**src/rtl/next_pc_ctrl.sv**
```systemverilog
// next_pc_ctrl
//   Fetch-stage next-PC selection controller. Picks the source of the next
//   fetch address and tracks how many conditional branches are in flight.
//   When too many are unresolved it holds fetch. It also produces a start-up
//   hold for the first START_CYCLES clocks after reset, and on a mispredict
//   it restores the branch count to the number of older branches kept.
//
// Ports
//   clk               clock
//   rst_n             asynchronous active-low reset
//   stall_fetch       downstream fetch stall
//   stall_for_jump    stall while a jump target resolves
//   has_mispredict    branch mispredict this cycle
//   brch_keep         in-flight branches older than the mispredicted one
//   br_resolve        one in-flight branch resolved correctly this cycle
//   br_slot           per-slot conditional-branch flags (slot 0 = oldest)
//   pred_taken        per-slot taken predictions (ignored where br_slot=0)
//   jump_for_pcsel    unconditional jump in the fetch group
//   pcsel_from_bhndlr branch-handler overflow redirect
//   PC_select         next-PC mux select (combinational)
//   start             start-up hold active
//   brch_cnt          in-flight conditional branch count
//   brch_full         current group cannot be accepted (combinational)
module next_pc_ctrl #(
  parameter int FETCH_W      = 2,
  parameter int MAX_BRANCH   = 4,
  parameter int START_CYCLES = 1,
  parameter int CNT_W        = $clog2(MAX_BRANCH + 1),
  parameter int SEL_W        = $clog2(FETCH_W + 6)
) (
  input  logic               clk,
  input  logic               rst_n,
  input  logic               stall_fetch,
  input  logic               stall_for_jump,
  input  logic               has_mispredict,
  input  logic [CNT_W-1:0]   brch_keep,
  input  logic               br_resolve,
  input  logic [FETCH_W-1:0] br_slot,
  input  logic [FETCH_W-1:0] pred_taken,
  input  logic               jump_for_pcsel,
  input  logic               pcsel_from_bhndlr,
  output logic [SEL_W-1:0]   PC_select,
  output logic               start,
  output logic [CNT_W-1:0]   brch_cnt,
  output logic               brch_full
);

  // Width of a per-group branch count and of the unwrapped full-check sum.
  localparam int NN_W    = $clog2(FETCH_W + 1);
  localparam int SUM_W   = CNT_W + NN_W;
  localparam int START_W = (START_CYCLES > 1) ? $clog2(START_CYCLES) : 1;

  localparam logic [SEL_W-1:0] SEL_JUMP    = SEL_W'(FETCH_W);
  localparam logic [SEL_W-1:0] SEL_RECOVER = SEL_W'(FETCH_W + 1);
  localparam logic [SEL_W-1:0] SEL_BHNDLR  = SEL_W'(FETCH_W + 2);
  localparam logic [SEL_W-1:0] SEL_HOLD    = SEL_W'(FETCH_W + 3);
  localparam logic [SEL_W-1:0] SEL_SEQ     = SEL_W'(FETCH_W + 4);
  localparam logic [SEL_W-1:0] SEL_START   = SEL_W'(FETCH_W + 5);

  localparam logic [CNT_W-1:0]   CNT_MAX    = CNT_W'(MAX_BRANCH);
  localparam logic [START_W-1:0] START_INIT = START_W'(START_CYCLES - 1);

  logic                start_r;
  logic [START_W-1:0]  start_cnt_r;
  logic [CNT_W-1:0]    brch_cnt_r;

  logic                taken_any_s;
  logic [SEL_W-1:0]    taken_idx_s;
  logic [NN_W-1:0]     n_new_s;
  logic [CNT_W-1:0]    cnt_after_res_s;
  logic [SUM_W-1:0]    sum_s;
  logic                brch_full_s;
  logic [SEL_W-1:0]    pc_sel_s;
  logic                advance_s;
  logic [CNT_W-1:0]    keep_clamped_s;
  logic [CNT_W-1:0]    cnt_next_s;

  // Find the oldest predicted-taken slot and count branches up to and
  // including it; younger slots are squashed by the taken redirect.
  always_comb begin
    taken_any_s = 1'b0;
    taken_idx_s = {SEL_W{1'b0}};
    n_new_s     = {NN_W{1'b0}};
    for (int i = 0; i < FETCH_W; i++) begin
      if (!taken_any_s) begin
        n_new_s = n_new_s + NN_W'(br_slot[i]);
        if (br_slot[i] && pred_taken[i]) begin
          taken_any_s = 1'b1;
          taken_idx_s = SEL_W'(i);
        end else begin
          taken_any_s = 1'b0;
        end
      end else begin
        taken_any_s = 1'b1;
      end
    end
  end

  // Net a resolve against the count (saturating at zero), then add the new
  // group's branches in a wide sum so the full test cannot wrap.
  always_comb begin
    if (br_resolve && (brch_cnt_r != {CNT_W{1'b0}})) begin
      cnt_after_res_s = brch_cnt_r - CNT_W'(1);
    end else begin
      cnt_after_res_s = brch_cnt_r;
    end
    sum_s       = SUM_W'(cnt_after_res_s) + SUM_W'(n_new_s);
    brch_full_s = (sum_s > SUM_W'(MAX_BRANCH));
  end

  // Next-PC source priority; start and recovery override any stall.
  always_comb begin
    if (start_r) begin
      pc_sel_s = SEL_START;
    end else if (has_mispredict) begin
      pc_sel_s = SEL_RECOVER;
    end else if (stall_fetch || stall_for_jump || brch_full_s) begin
      pc_sel_s = SEL_HOLD;
    end else if (jump_for_pcsel) begin
      pc_sel_s = SEL_JUMP;
    end else if (taken_any_s) begin
      pc_sel_s = taken_idx_s;
    end else if (pcsel_from_bhndlr) begin
      pc_sel_s = SEL_BHNDLR;
    end else begin
      pc_sel_s = SEL_SEQ;
    end
    advance_s = (pc_sel_s != SEL_START) && (pc_sel_s != SEL_RECOVER) &&
                (pc_sel_s != SEL_HOLD);
  end

  // Next branch count. An accepted group never exceeds MAX_BRANCH, so the
  // truncation of the wide sum on the advance path is lossless.
  always_comb begin
    if (brch_keep > CNT_MAX) begin
      keep_clamped_s = CNT_MAX;
    end else begin
      keep_clamped_s = brch_keep;
    end
    if (start_r) begin
      cnt_next_s = {CNT_W{1'b0}};
    end else if (has_mispredict) begin
      cnt_next_s = keep_clamped_s;
    end else if (advance_s) begin
      cnt_next_s = CNT_W'(sum_s);
    end else begin
      cnt_next_s = cnt_after_res_s;
    end
  end

  // Start-up hold: stays high for START_CYCLES edges after reset release.
  always_ff @(posedge clk or negedge rst_n) begin
    if (!rst_n) begin
      start_r     <= 1'b1;
      start_cnt_r <= START_INIT;
    end else if (start_r) begin
      if (start_cnt_r == {START_W{1'b0}}) begin
        start_r <= 1'b0;
      end else begin
        start_cnt_r <= start_cnt_r - START_W'(1);
      end
    end
  end

  // In-flight branch counter.
  always_ff @(posedge clk or negedge rst_n) begin
    if (!rst_n) begin
      brch_cnt_r <= {CNT_W{1'b0}};
    end else begin
      brch_cnt_r <= cnt_next_s;
    end
  end

  assign PC_select = pc_sel_s;
  assign start     = start_r;
  assign brch_cnt  = brch_cnt_r;
  assign brch_full = brch_full_s;

endmodule

```
**config.mk**
```make
export PLATFORM = ihp-sg13g2
export DESIGN_NAME = next_pc_ctrl
export DESIGN_NICKNAME = d
export VERILOG_FILES = /design/src/rtl/next_pc_ctrl.sv
export SDC_FILE = /design/constraint.sdc
export NUM_CORES = 1
export LEC_CHECK = 0
export BUFFER_PORTS_ARGS = -buffer_cell sg13g2_buf_2
export CORE_AREA = 20 20 83 86
export CTS_BUF_LIST = sg13g2_buf_8
export CTS_CLUSTER_SIZE = 7
export DETAILED_ROUTE_END_ITERATION = 8
export DIE_AREA = 0 0 103 106
export PLACE_DENSITY_LB_ADDON = 0.25
export SYNTH_ARGS = -nofsm -noshare
export SYNTH_HDL_FRONTEND = slang
export SYNTH_SLANG_ARGS = --single-unit
export TNS_END_PERCENT = 20
```
**constraint.sdc**
```tcl
create_clock -name clk -period 1.2 [get_ports clk]
set_input_delay 0.18 -clock clk [delete_from_list [all_inputs] [get_ports clk]]
set_output_delay 0.18 -clock clk [all_outputs]
set_load 0.05 [all_outputs]
```
Word level (Yosys, flattened, before mapping)
Index checks and enable logic that the tools add are counted.

storage, ports and cells
  logic and storage cells = 40
  register bits = 5

operators by class
  add/subtract/negate cells = 4
  equal/unequal tests = 3
  reductions and logical operators = 8
  mux-type cells = 20
  $lt $le $gt $ge = 2

operators with widths
  cell                                                                              count
  3-bit 2-to-1 mux                                                                  11
  1-bit 2-to-1 mux                                                                  7
  3-bit inequality test (second input constant)                                     2
  1-bit logical AND                                                                 5
  3-bit by 2-bit adder with 4-bit output                                            1
  4-bit by 3-bit greater-than comparator with 1-bit output (second input constant)  1
  2-bit 2-to-1 mux                                                                  2
  3-bit greater-than comparator (second input constant)                             1
  3-bit by 2-bit inequality test with 1-bit output (second input constant)          1
  3-bit nonzero test                                                                1
  3-bit by 1-bit subtractor with 3-bit output (second input constant)               1
  1-bit by 1-bit adder with 2-bit output                                            1
  1-bit logical OR                                                                  2
  1-bit subtractor (second input constant)                                          1

Longest topological paths before layout
Gate-level depths: netlist (run 1).

  word-level depth = 15
  depth in mapped cells = 7
  mapped depth without buffers = 6

Least setup slack after synthesis (run 1)
Ideal clock, no wire load.

  path type = register -> output
  start point = register brch_cnt_r[0], in the netlist brch_cnt[0]
  end point = output port PC_select[1]
  setup slack = -261 ps
  arrival = 1281 ps
  cell stages (with the launch flop) = 6
  cells stage by stage = dfrbpq_1 nand2b_2 o21ai_1 o21ai_1 nand2b_1 o21ai_1

between the ends
  cells in the longest elaborated chain, start to end = 9

RTL lines
  element                                                                              RTL line  source
  start, declared                                                                      65        logic [CNT_W-1:0] brch_cnt_r;
  start signal, assigned                                                               168       brch_cnt_r <= {CNT_W{1'b0}};
  start signal, assigned                                                               170       brch_cnt_r <= cnt_next_s;
  branches (longest 2 deep; another with 3-bit by 1-bit subtractor with 3-bit output)  -
  3-bit 2-to-1 mux (*)                                                                 102       if (br_resolve && (brch_cnt_r != {CNT_W{1'b0}})) begin
  3-bit by 2-bit adder with 4-bit output (*)                                           107       sum_s = SUM_W'(cnt_after_res_s) + SUM_W'(n_new_s);
  4-bit by 3-bit greater-than comparator with 1-bit output (*)                         108       brch_full_s = (sum_s > SUM_W'(MAX_BRANCH));
  1-bit logical OR (*)                                                                 117       end else if (stall_fetch || stall_for_jump || brch_full_s) begin
  3-bit 2-to-1 mux (*)                                                                 117
  3-bit 2-to-1 mux (*)                                                                 115       end else if (has_mispredict) begin
  3-bit 2-to-1 mux (*)                                                                 113       if (start_r) begin
  end, declared                                                                        42        output logic [SEL_W-1:0] PC_select,

Mark *: on every way between the ends.

Final worst setup path (run 1)
  start point = register brch_cnt_r[0], in the netlist brch_cnt[0]
  end point = output port PC_select[2]

Same word-level chain as after synthesis.

==> key figures, run 1 <==
Yosys
  – Post-Syn Area: 805.6 sq um
  – Yosys top cell area share: 0.2433
  – Synth cell types: 24
  – Syn Nets: 82
  – Cells after Synth: 67
  – Area leader, netlist: dfrbpq_1
  – Sequential area share after synthesis: 0.2433
  – Yosys Warn Count: 1
  – Area contributors post-synth: dfrbpq_1, o21ai_1, nor2_1
  – Register bit count reported by yosys: 4
  – Mean post-synth cell area: 12.02 sq um

STA
  – Pins over their fanout limit: 0
  – Slew of the pin with the lowest slew margin: 0.1821 ns
  – Final worst path period share: 1.057
  – RSZ-0062 raised after global routing: true
  – Min Tclk post-route: 1.268 ns
  – Fmax: 788.5 MHz
  – Final setup viols: 4
  – Worst setup margin: -0.06827 ns
  – Max transition margin: 0.9274
  – Final Hold Viols: 0
  – Layout Skew: 0.0009482 ns
  – Max Slew Vio Count: 0

CTS
  – H-tree levels: 1
  – Clock Tree Buf Depth: 2
  – Worst skew pair latency: 0.12 ns
  – CTS Root Cell: buf_8
  – Cts hold-fix bufs: 0
  – Clk slew on worst S/H paths: 0.02 ns
  – CTS Sinks: 4
  – CTS Buf Count: 3
  – CTS tree: built

Setup path
  – WP buf/inv: 1
  – Critical Path RT: 1.02 ns
  – Flop-to-flop setup slack: 0.07 ns
  – CP Capture Type: output pin
  – CP Max Fanout: 4
  – Delay-heaviest family, CP: simple AND/OR/NAND/NOR gates
  – Critical Path Source Type: flip-flop
  – Worst path cell trace: nor2b_2 -> mux2_2 -> nand3b_1 -> nand2b_1 -> o21ai_1 -> nand2_1 -> buf_8
  – Worst r2r dst: brch_cnt[1]
  – CP Data Arrival Time: 1.09 ns
  – CP max stage delay: 0.21 ns
  – Crit path launch: brch_cnt[0]
  – CP max-delay cell: mux2_2
  – WS Path Type: flip-flop to output pin
  – Reg2reg start: brch_cnt[2]
  – R2R depth: 7

Cells and area
  – Multi-input logic area: 571.5 sq um
  – Utilization after layout: 0.3245
  – Sequential cell area: 199.6 sq um
  – Net count reported at finish: 123
  – Diodes inserted: 0
  – Layout cell share with drive strength beyond 1: 0.3178
  – Number of fill cells: 286
  – Area grow syn2layout: 52.03%

Power and ir drop
  – Leakage Power: 161.4 nW
  – Clock Power Share: 0.404
  – Peak supply drop: 0.008866 V
  – Switching fraction of total power: 0.2499
  – Cell Int Power: 0.4482 mW
  – Pwr Density: 488.1 mW/mm^2
  – P_sw: 0.1494 mW
  – Sequential share of power: 0.331
  – Comb power frac: 0.265

Floorplan
  – Tap Cells: 0
  – Initial Util: 0.2135
  – Chip height: 106 um
  – Cell row count: 16
  – Core area: 0.003774 sq mm
  – DIE AREA: 0.01092 sq mm
  – Die W: 103 um
  – I/O pin count: 23

Detailed routing
  – Vias: 602
  – DRT Wirelength: 2360 um
  – Iter 0 DRT Violations: 11
  – Post-DRT Antenna Nets: 0
  – Via/cell ratio: 5.626
  – DRT Pass-1 Iters: 4
  – DR WL/cell: 22.06 um
  – DRC violations left: 0

Global route
  – Vias in the first global route: 614
  – Antenna violations before repair: 0
  – Grt ovf: 0
  – First-pass GRT wire length: 3758 um
  – GRT Resource Usage Total: 0.03140
  – Largest net degree at the start of global routing: 8

Status
  – Failing checks: negative setup slack
  – Status: finished, violations left

Place
  – GPL Wtd Cong: 0.5396
  – Dpl ws: -0.07203 ns
  – Post-DP HPWL: 1942 um
  – Port bufs: 22

Min path
  – HP Class: primary input to asynchronous set/reset pin

Job
  – Max_cap viols: 0
==> registers in the layout, summed over array words and instances (netlist names) <==
register and count:
brch_cnt 3, start 1
==> worst max path at each step <==
stage,slack [ns],end,depth (start not counted)
floorplan,-0.17,PC_select[1],5
global placement,-0.08,PC_select[2],8
detailed placement,-0.07,PC_select[2],8
CTS,-0.06,PC_select[2],7
global route,-0.16,PC_select[2],7
finish,-0.07,PC_select[2],7
==> worst reg2reg max path, stage delays in order (launching register included) <==
cell,delay (ns)
dfrbpq_1,0.20
nor2b_1,0.14
mux2_2,0.14
buf_1,0.07
buf_1,0.11
mux2_1,0.19
o21ai_1,0.09
o21ai_1,0.07
==> per-layer routing <==
metal   up-vias  GRT usage  wire [um]
Metal5        -          0          0
Metal4        0          0         36
Metal3       11    0.05201       1162
Metal2      273    0.07724       1160
Metal1      318          -          -
==> stage by stage <==
stage	cells	TNS [ns]	power [mW]	hold WS [ns]	instance area, sq um
3_5_place_dp	98	-0.1173	0.3456	0.3316	1076
4_1_cts	107	-0.09157	0.5981	0.2579	1223
2_1_floorplan	67	-0.3117	0.2902	0.2770	812.9
6_report	107	-0.1372	0.5978	0.2567	1225
3_3_place_gp	98	-0.1289	0.3439	0.3340	1076
5_1_grt	107	-0.5426	0.6237	0.2623	1225
==> cells in the mapped netlist (all sizes together) <==
master  count
dfrbpq      4
nor2        8
nor2b       3
nand3       2
nor4        1
a21o        1
xnor2       1
nand2       4
nor3        3
buf         2
a221oi      1
mux2        3
nand2b      5
a21oi       4
tiehi       1
inv         4
or2         3
nand3b      2
nand4       2
o21ai      11
a22oi       2
==> cell usage in the layout (no fill, tap or decap), drive strengths merged, types with 2 or more instances in the layout <==
master	instances
nand3	2
inv	5
dfrbpq	4
buf	41
nor3	3
or2	3
nor2	8
mux2	3
nand2	4
nand2b	5
nor2b	3
a22oi	2
nand4	2
nand3b	2
o21ai	11
a21oi	4
==> final cells by class <==
cell class	count	share of cell area
inverter	4	0.01778
sequential	4	0.1630
timing repair buffer	38	0.2844
tie	1	0.005926
clock buffer	3	0.05778
clock inverter	1	0.004444
multi-input combinational	56	0.4667
==> cell families (layout without fill, tap and decap cells) <==
| group | after synthesis | in the layout | share of synthesized area |
|---|---|---|---|
| compound gates | 19 | 19 | 0.2319 |
| xor+xnor | 1 | 1 | 0.01802 |
| buf+inv | 6 | 46 | 0.04730 |
| flops | 4 | 4 | 0.2433 |
| mux | 3 | 3 | 0.06983 |
| other cells | 1 | 1 | 0.009010 |
| simple gates | 33 | 33 | 0.3807 |
==> power groups by stage <==
stage / Sequential [mW] / Combinational (mW) / Clock, mW
after global placement: 0.199 / 0.145 / 0
after floorplan: 0.209 / 0.0809 / 0
after global routing: 0.199 / 0.172 / 0.252
after detailed placement: 0.199 / 0.147 / 0
final: 0.198 / 0.158 / 0.242
after CTS: 0.198 / 0.158 / 0.242
==> what timing repair did <==
| item | CTS | global route |
|---|---|---|
| gates cloned | 0 | 0 |
| gates resized for setup | 6 | 1 |
| pin swaps | 4 | 0 |
| setup buffers | 5 | 0 |
| endpoints found under the setup margin | 4 | 7 |
Power figures use the tool's default switching activity.
==> run 2, diff against run 1 <==
- ABC_AREA: unset -> 1
==> run 2 against run 1 <==
Net effect:
- the run still ends with negative setup slack unresolved
- area after synthesis up 4.1%
- via count is 7.0% higher
- total power is 12% higher
- sequential cell count is the same
- maximum frequency down 15%
- first-iteration DRC count rose by 18%
- synthesized cell count grew 18%
- critical path depth up 5
- sequential share of layout area decreased by 2.5 points
- wire length increased by 2.3%
- clock skew up 0.00051 ns
- critical path type unchanged
- largest power group unchanged
- highest routed layer is now Metal3
==> key figures, run 2 <==
STA
  – Max transition margin: 0.9121 (was 0.9274)
  – Worst hold slack: 0.2560 ns (was 0.2567 ns)
  – Pins over their fanout limit: 0 (unchanged)
  – Slew of the pin with the lowest slew margin: 0.2204 ns (was 0.1821 ns)
  – Final setup viols: 7 (was 4)
  – Worst setup margin: -0.3001 ns (was -0.06827 ns)
  – Fmax: 666.6 MHz (was 788.5 MHz)
  – Final worst path period share: 1.250 (was 1.057)
  – RSZ-0062 raised after global routing: true (unchanged)
  – Final Hold Viols: 0 (unchanged)
  – Layout Skew: 0.001462 ns (was 0.0009482 ns)
  – Max Slew Vio Count: 0 (unchanged)
  – Min Tclk post-route: 1.500 ns (was 1.268 ns)

Yosys
  – Register bit count reported by yosys: 4 (unchanged)
  – Post-Syn Area: 838.3 sq um (was 805.6 sq um)
  – Area contributors post-synth: dfrbpq_1, nand2_1, inv_1 (was dfrbpq_1, o21ai_1, nor2_1)
  – Most frequent cells after synthesis: nand2_1, inv_1, nand3_1, nand4_1 (was o21ai_1, nor2_1)
  – Top FF cell, synth: dfrbpq_1 (unchanged)
  – Count leader, synth: nand2_1 (was o21ai_1)
  – Yosys Warn Count: 1 (unchanged)
  – Area leader, netlist: dfrbpq_1 (unchanged)
  – Mean post-synth cell area: 10.61 sq um (was 12.02 sq um)
  – Yosys top cell area share: 0.2338 (was 0.2433)
  – Cells after Synth: 79 (was 67)
  – Sequential area share after synthesis: 0.2338 (was 0.2433)
  – Synth cell types: 22 (was 24)
  – Syn Nets: 94 (was 82)

Global route
  – Metal3 track demand over resource: 0.04641 (was 0.05201)
  – Grt Metal2 use: 0.1030 (was 0.07724)
  – Vias in the first global route: 718 (was 614)
  – Antenna violations before repair: 0 (unchanged)
  – Largest net degree at the start of global routing: 7 (was 8)
  – GRT Resource Usage Total: 0.03516 (was 0.03140)
  – Global routing's busiest layer: Metal2 (unchanged)
  – GRT Metal4 Usage: 0 (unchanged)
  – First-pass GRT wire length: 4219 um (was 3758 um)
  – Grt ovf: 0 (unchanged)

Power and ir drop
  – Peak supply drop: 0.008131 V (was 0.008866 V)
  – Final Power: 0.6697 mW (was 0.5978 mW)
  – Pwr Density: 457.9 mW/mm^2 (was 488.1 mW/mm^2)
  – Leakage Power: 151.1 nW (was 161.4 nW)

Detailed routing
  – Via/cell ratio: 4.567 (was 5.626)
  – DRT Pass-1 Iters: 4 (unchanged)
  – DRT Wirelength: 2415 um (was 2360 um)
  – Iter 0 DRT Violations: 13 (was 11)
  – Post-DRT Antenna Nets: 0 (unchanged)
  – Vias: 644 (was 602)
  – WL Metal3: 787 um (was 1162 um)
  – DRC violations left: 0 (unchanged)
  – WL Metal2: 1627 um (was 1160 um)
  – Metal4 Wirelength: 0 um (was 36 um)
  – DR WL/cell: 17.13 um (was 22.06 um)

Setup path
  – CP max stage delay: 0.19 ns (was 0.21 ns)
  – Cell mode on critical path: nand2_2
  – CP Data Arrival Time: 1.32 ns (was 1.09 ns)
  – WS Path Type: flip-flop to output pin (unchanged)
  – Worst path cell trace: o21ai_1 -> nand3_1 -> buf_1 -> a21oi_2 -> nand2_2 -> a21oi_2 -> inv_4 -> nor2b_2 -> nand2_2 -> nand2_2 -> nand2_2 -> buf_8 (was nor2b_2 -> mux2_2 -> nand3b_1 -> nand2b_1 -> o21ai_1 -> nand2_1 -> buf_8)
  – Delay-heaviest family, CP: simple AND/OR/NAND/NOR gates (unchanged)
  – WP buf/inv: 3 (was 1)
  – CP Capture Type: output pin (unchanged)
  – CP max-delay cell: dfrbpq_2 (was mux2_2)
  – CP Max Fanout: 4 (unchanged)
  – Critical Path RT: 1.02 ns (about the same)
  – Critical Path Source Type: flip-flop (unchanged)

Place
  – Port bufs: 22 (unchanged)
  – GPL Wtd Cong: 0.5241 (was 0.5396)
  – Dpl cells: 123 (was 98)
  – Post-DP HPWL: 1925 um (was 1942 um)
  – Dpl ws: -0.3234 ns (was -0.07203 ns)

Cells and area
  – Sequential cell area: 201.4 sq um (was 199.6 sq um)
  – Most common cell after layout, fill and taps aside: buf_1 (was buf_2)
  – Largest register FFs: 3 (unchanged)
  – Finished Layout Cells: 141 (was 107)
  – Number of fill cells: 265 (was 286)
  – Layout cell share with drive strength beyond 1: 0.3404 (was 0.3178)
  – Net count reported at finish: 157 (was 123)
  – Area grow syn2layout: 74.46% (was 52.03%)
  – Most frequent cells in the layout: buf_1, buf_2, nand2_1 (was buf_2, buf_1, o21ai_1)
  – Multi-input logic area: 567.9 sq um (was 571.5 sq um)
  – Utilization after layout: 0.3875 (was 0.3245)
  – Diodes inserted: 0 (unchanged)

CTS
  – CTS Buf Count: 3 (unchanged)
  – Worst skew pair latency: 0.12 ns (about the same)
  – CTS Root Cell: buf_8 (unchanged)
  – Clock Tree Buf Depth: 2 (unchanged)
  – CTS Sinks: 4 (unchanged)
  – CTS tree: built (unchanged)
  – Cts hold-fix bufs: 0 (unchanged)
  – H-tree levels: 1 (unchanged)
  – Clk slew on worst S/H paths: 0.02 ns (about the same)

Floorplan
  – DIE AREA: 0.01092 sq mm (unchanged)
  – Die W: 103 um (unchanged)
  – Tap Cells: 0 (unchanged)
  – Cell row count: 16 (unchanged)
  – Initial Util: 0.2221 (was 0.2135)
  – Chip height: 106 um (unchanged)
  – I/O pin count: 23 (unchanged)
  – Core area: 0.003774 sq mm (unchanged)

Status
  – Status: finished, violations left (unchanged)
  – Failing checks: negative setup slack (unchanged)

Job
  – Max_cap viols: 0 (unchanged)

Min path
  – HP Class: primary input to asynchronous set/reset pin (unchanged)
-- run 2: cell types whose count changed after synthesis, sizes merged, moves of 3 or more --
| cell | previous run | this run |
|---|---|---|
| nand2 | 4 | 24 |
| nand2b | 5 | 1 |
| o21ai | 11 | 2 |
| nor2 | 8 | 5 |
| nor3 | 3 | 0 |
| nand3 | 2 | 7 |
| inv | 4 | 15 |
| nand4 | 2 | 5 |
| mux2 | 3 | 0 |
-- run 2: cell type report --
cell class,instances,share of cell area
multi-input cells,59,0.3883
repair buffers,58,0.3511
flip-flops and latches,4,0.1377
inverters,15,0.06576
clock buffers,3,0.04839
tie cells,1,0.004963
clock inverters,1,0.003722
-- run 2: worst paths after layout --
kind | from | depth (start not counted) | slack (ns) | to
setup reg to reg | brch_cnt[0] | 13 | -0.28 | brch_cnt[1]
setup / recovery | brch_cnt[0] | 12 | -0.30 | PC_select[2]
max in group asynchronous | rst_n | 1 | 0.92 | brch_cnt[1]
hold / removal | rst_n | 1 | 0.26 | brch_cnt[0]
min in group clk | brch_keep[0] | 3 | 0.26 | brch_cnt[0]
hold reg to reg | start | 2 | 0.35 | brch_cnt[0]
-- run 2: power by group --
group          total [mW]  switching, mW  internal, mW
clock               0.237         0.0517         0.185
sequential          0.198        0.00478         0.193
combinational       0.235          0.124         0.110
total               0.670          0.181         0.489
-- run 2: routing by layer --
layer,vias up,share of wire
Metal5,-,0
Metal4,0,0
Metal3,0,0.33
Metal2,265,0.67
Metal1,379,-
-- run 2: cell families after synthesis --
family | count (synthesis) | share of synthesized area
AO/OA/AOI/OAI | 9 | 0.1147
flip-flops | 4 | 0.2338
other | 1 | 0.008658
buffers and inverters | 15 | 0.1061
XOR/XNOR | 2 | 0.03463
AND/OR/NAND/NOR | 48 | 0.5022
-- run 2: per-stage QoR --
stage | setup TNS (ns) | cell area [sq um]
floorplan | -0.9260 | 854.6
global placement | -1.307 | 1214
detailed placement | -1.700 | 1214
CTS | -1.713 | 1448
global route | -2.933 | 1462
finish | -1.879 | 1462
-- run 2: repair_timing --
action                     in CTS  in global routing
gates cloned                    0                  0
pin swaps                       4                  3
setup buffers                  12                  2
setup endpoints to repair       7                  7
resized for setup              14                  0
==> run 3, diff against run 2 <==
- ABC_AREA: 1 -> unset
- clock period: 1.2 -> 1.75 ns (I/O delays scaled with it)
==> run 3 against run 2 <==
Net effect:
- the flow now finishes without violations
- worst hold slack gained 0.073 ns
- clock power down 35%
- wire length fell by 15%
- non-clock buffer count fell by 33
- global-route usage fell by 0.59 points
- sequential cell count unchanged
- die area unchanged
- count of clock-buffer cells in the layout unchanged
- highest routed layer is now Metal4
==> key figures, run 3 (same netlist as run 1, synthesis figures left out) <==
Place
  – Post-DP HPWL: 1799 um (was 1925 um)
  – Dpl cells: 90 (was 123)
  – GPL Wtd Cong: 0.5075 (was 0.5241)
  – Area after DPL: 0.001011 sq mm (was 0.001214 sq mm)
  – Port bufs: 22 (unchanged)

Setup path
  – Critical Path RT: 1.49 ns (was 1.02 ns)
  – CP Max Fanout: 5 (was 4)
  – CP max stage delay: 0.25 ns (was 0.19 ns)
  – WS Path Type: primary input to output pin (was flip-flop to output pin)
  – Worst path cell trace: buf_2 -> nor2b_1 -> mux2_2 -> nand3b_1 -> nand2b_1 -> o21ai_1 -> nand2_1 -> buf_2 (was o21ai_1 -> nand3_1 -> buf_1 -> a21oi_2 -> nand2_2 -> a21oi_2 -> inv_4 -> nor2b_2 -> nand2_2 -> nand2_2 -> nand2_2 -> buf_8)
  – CP Data Arrival Time: 1.29 ns (was 1.32 ns)
  – CP max-delay cell: mux2_2 (was dfrbpq_2)
  – CP Capture Type: output pin (unchanged)
  – Critical Path Source Type: primary input (was flip-flop)
  – Cell mode on critical path: buf_2 (was nand2_2)

Cells and area
  – Area grow syn2layout: 34.23% (was 74.46%)
  – Diodes inserted: 0 (unchanged)
  – Net count reported at finish: 110 (was 157)
  – Largest register FFs: 3 (unchanged)
  – Post-route cell area: 0.001081 sq mm (was 0.001462 sq mm)
  – Most common cell after layout, fill and taps aside: buf_2 (was buf_1)
  – Layout cell share with drive strength beyond 1: 0.3118 (was 0.3404)
  – Most frequent cells in the layout: buf_2, o21ai_1, nor2_1 (was buf_1, buf_2, nand2_1)
  – Finished Layout Cells: 93 (was 141)

STA
  – RSZ-0062 raised after global routing: false (was true)
  – Setup_tns: 0 ns (was -1.879 ns)
  – Final setup viols: 0 (was 7)
  – Slew of the pin with the lowest slew margin: 0.2445 ns (was 0.2204 ns)
  – Layout Skew: 0.0003676 ns (was 0.001462 ns)
  – Min Tclk post-route: 1.554 ns
  – Pins over their fanout limit: 0 (unchanged)
  – Max transition margin: 0.9025 (was 0.9121)
  – Fmax: 643.4 MHz
  – Max Slew Vio Count: 0 (unchanged)
  – Final Hold Viols: 0 (unchanged)
  – Final worst path period share: 0.8882

Detailed routing
  – Metal4 Wirelength: 4 um (was 0 um)
  – Via/cell ratio: 5.677 (was 4.567)
  – DRT Pass-1 Iters: 4 (unchanged)
  – Vias: 528 (was 644)
  – Post-DRT Antenna Nets: 0 (unchanged)
  – Iter 0 DRT Violations: 48 (was 13)
  – DR WL/cell: 22.10 um (was 17.13 um)
  – DRC violations left: 0 (unchanged)
  – WL Metal2: 1202 um (was 1627 um)
  – WL Metal3: 849 um (was 787 um)
  – DRT Wirelength: 2055 um (was 2415 um)

CTS
  – H-tree levels: 1 (unchanged)
  – Cts hold-fix bufs: 0 (unchanged)
  – CTS tree: built (unchanged)
  – CTS Buf Count: 3 (unchanged)
  – CTS-repair resized insts: 0 (was 14)
  – Clk slew on worst S/H paths: 0.02 ns (about the same)
  – Setup bufs post-CTS: 0 (was 12)
  – Clock Tree Buf Depth: 2 (unchanged)
  – Worst skew pair latency: 0.12 ns (about the same)
  – CTS Root Cell: buf_8 (unchanged)
  – CTS Sinks: 4 (unchanged)

Min path
  – HP Class: flip-flop to flip-flop (was primary input to asynchronous set/reset pin)

Floorplan
  – Tap Cells: 0 (unchanged)
  – Cell row count: 16 (unchanged)
  – I/O pin count: 23 (unchanged)
  – Die W: 103 um (unchanged)
  – Core area: 0.003774 sq mm (unchanged)
  – DIE AREA: 0.01092 sq mm (unchanged)
  – Initial Util: 0.2135 (was 0.2221)
  – Chip height: 106 um (unchanged)

Power and ir drop
  – Leakage Power: 171.6 nW (was 151.1 nW)
  – Pwr Density: 354.8 mW/mm^2 (was 457.9 mW/mm^2)
  – Peak supply drop: 0.002387 V (was 0.008131 V)

Global route
  – Vias in the first global route: 577 (was 718)
  – Largest net degree at the start of global routing: 8 (was 7)
  – Grt ovf: 0 (unchanged)
  – First-pass GRT wire length: 3477 um (was 4219 um)
  – GRT Resource Usage Total: 0.02928 (was 0.03516)
  – Antenna violations before repair: 0 (unchanged)

Job
  – Max_cap viols: 0 (unchanged)

Status
  – Status: finished, final reports clean (was finished, violations left)
run 3: cell types whose count changed in the layout (fill, tap and decap cells not counted), sizes merged, moves of 4 or more:
cell / previous run / this run
o21ai: 2 / 11
nand2: 24 / 4
nand3: 7 / 2
buf: 61 / 28
nand2b: 1 / 5
inv: 16 / 4
run 3: metal layers:
layer,global-route usage,part of all wire
Metal2,0.08138,0.58
Metal3,0.04180,0.41
Metal4,0,0.0019
Metal5,0,0
run 3: layout make-up:
class | count | area [sq um]
repair buffers | 25 | 221.4
fillers | 272 | 2693
multi-input cells | 56 | 564.3
inverters | 4 | 21.77
clock buffers | 3 | 70.76
tie cells | 1 | 7.258
flip-flops and latches | 4 | 196.0
run 3: final timing paths:
kind	slack, ns	start	cells past startpoint	to
max in group asynchronous	1.39	rst_n	1	brch_cnt[2]
min in group asynchronous	0.34	rst_n	1	brch_cnt[0]
worst min register to register	0.33	start	2	brch_cnt[1]
worst max-delay path	0.20	br_resolve	8	PC_select[2]
worst max register to register	0.65	brch_cnt[0]	7	brch_cnt[0]
worst min-delay path	0.33	start	2	brch_cnt[1]
run 3: power by group:
part           internal [mW]  total, mW  switching (mW)
clock                  0.125      0.155          0.0294
sequential             0.130      0.135         0.00477
combinational         0.0391     0.0939          0.0548
run 3: per-stage QoR:
step	power (mW)	utilization	setup WS (ns)	hold WS, ns
floorplan	0.1974	-	0.2064	0.2878
global placement	0.2298	0.2678	0.2340	0.3370
detailed placement	0.2293	0.2678	0.2083	0.3332
CTS	0.3867	0.2865	0.1919	0.3384
global route	0.4029	0.2865	0.1007	0.3420
finish	0.3837	0.2865	0.1956	0.3286
run 3: critical path, delay by kind of cell:
family	cells	cell delay, ns
and+or+nand+nor	4	0.45
muxes	1	0.25
AOI/OAI and AO/OA	1	0.12
buffers and inverters	2	0.21
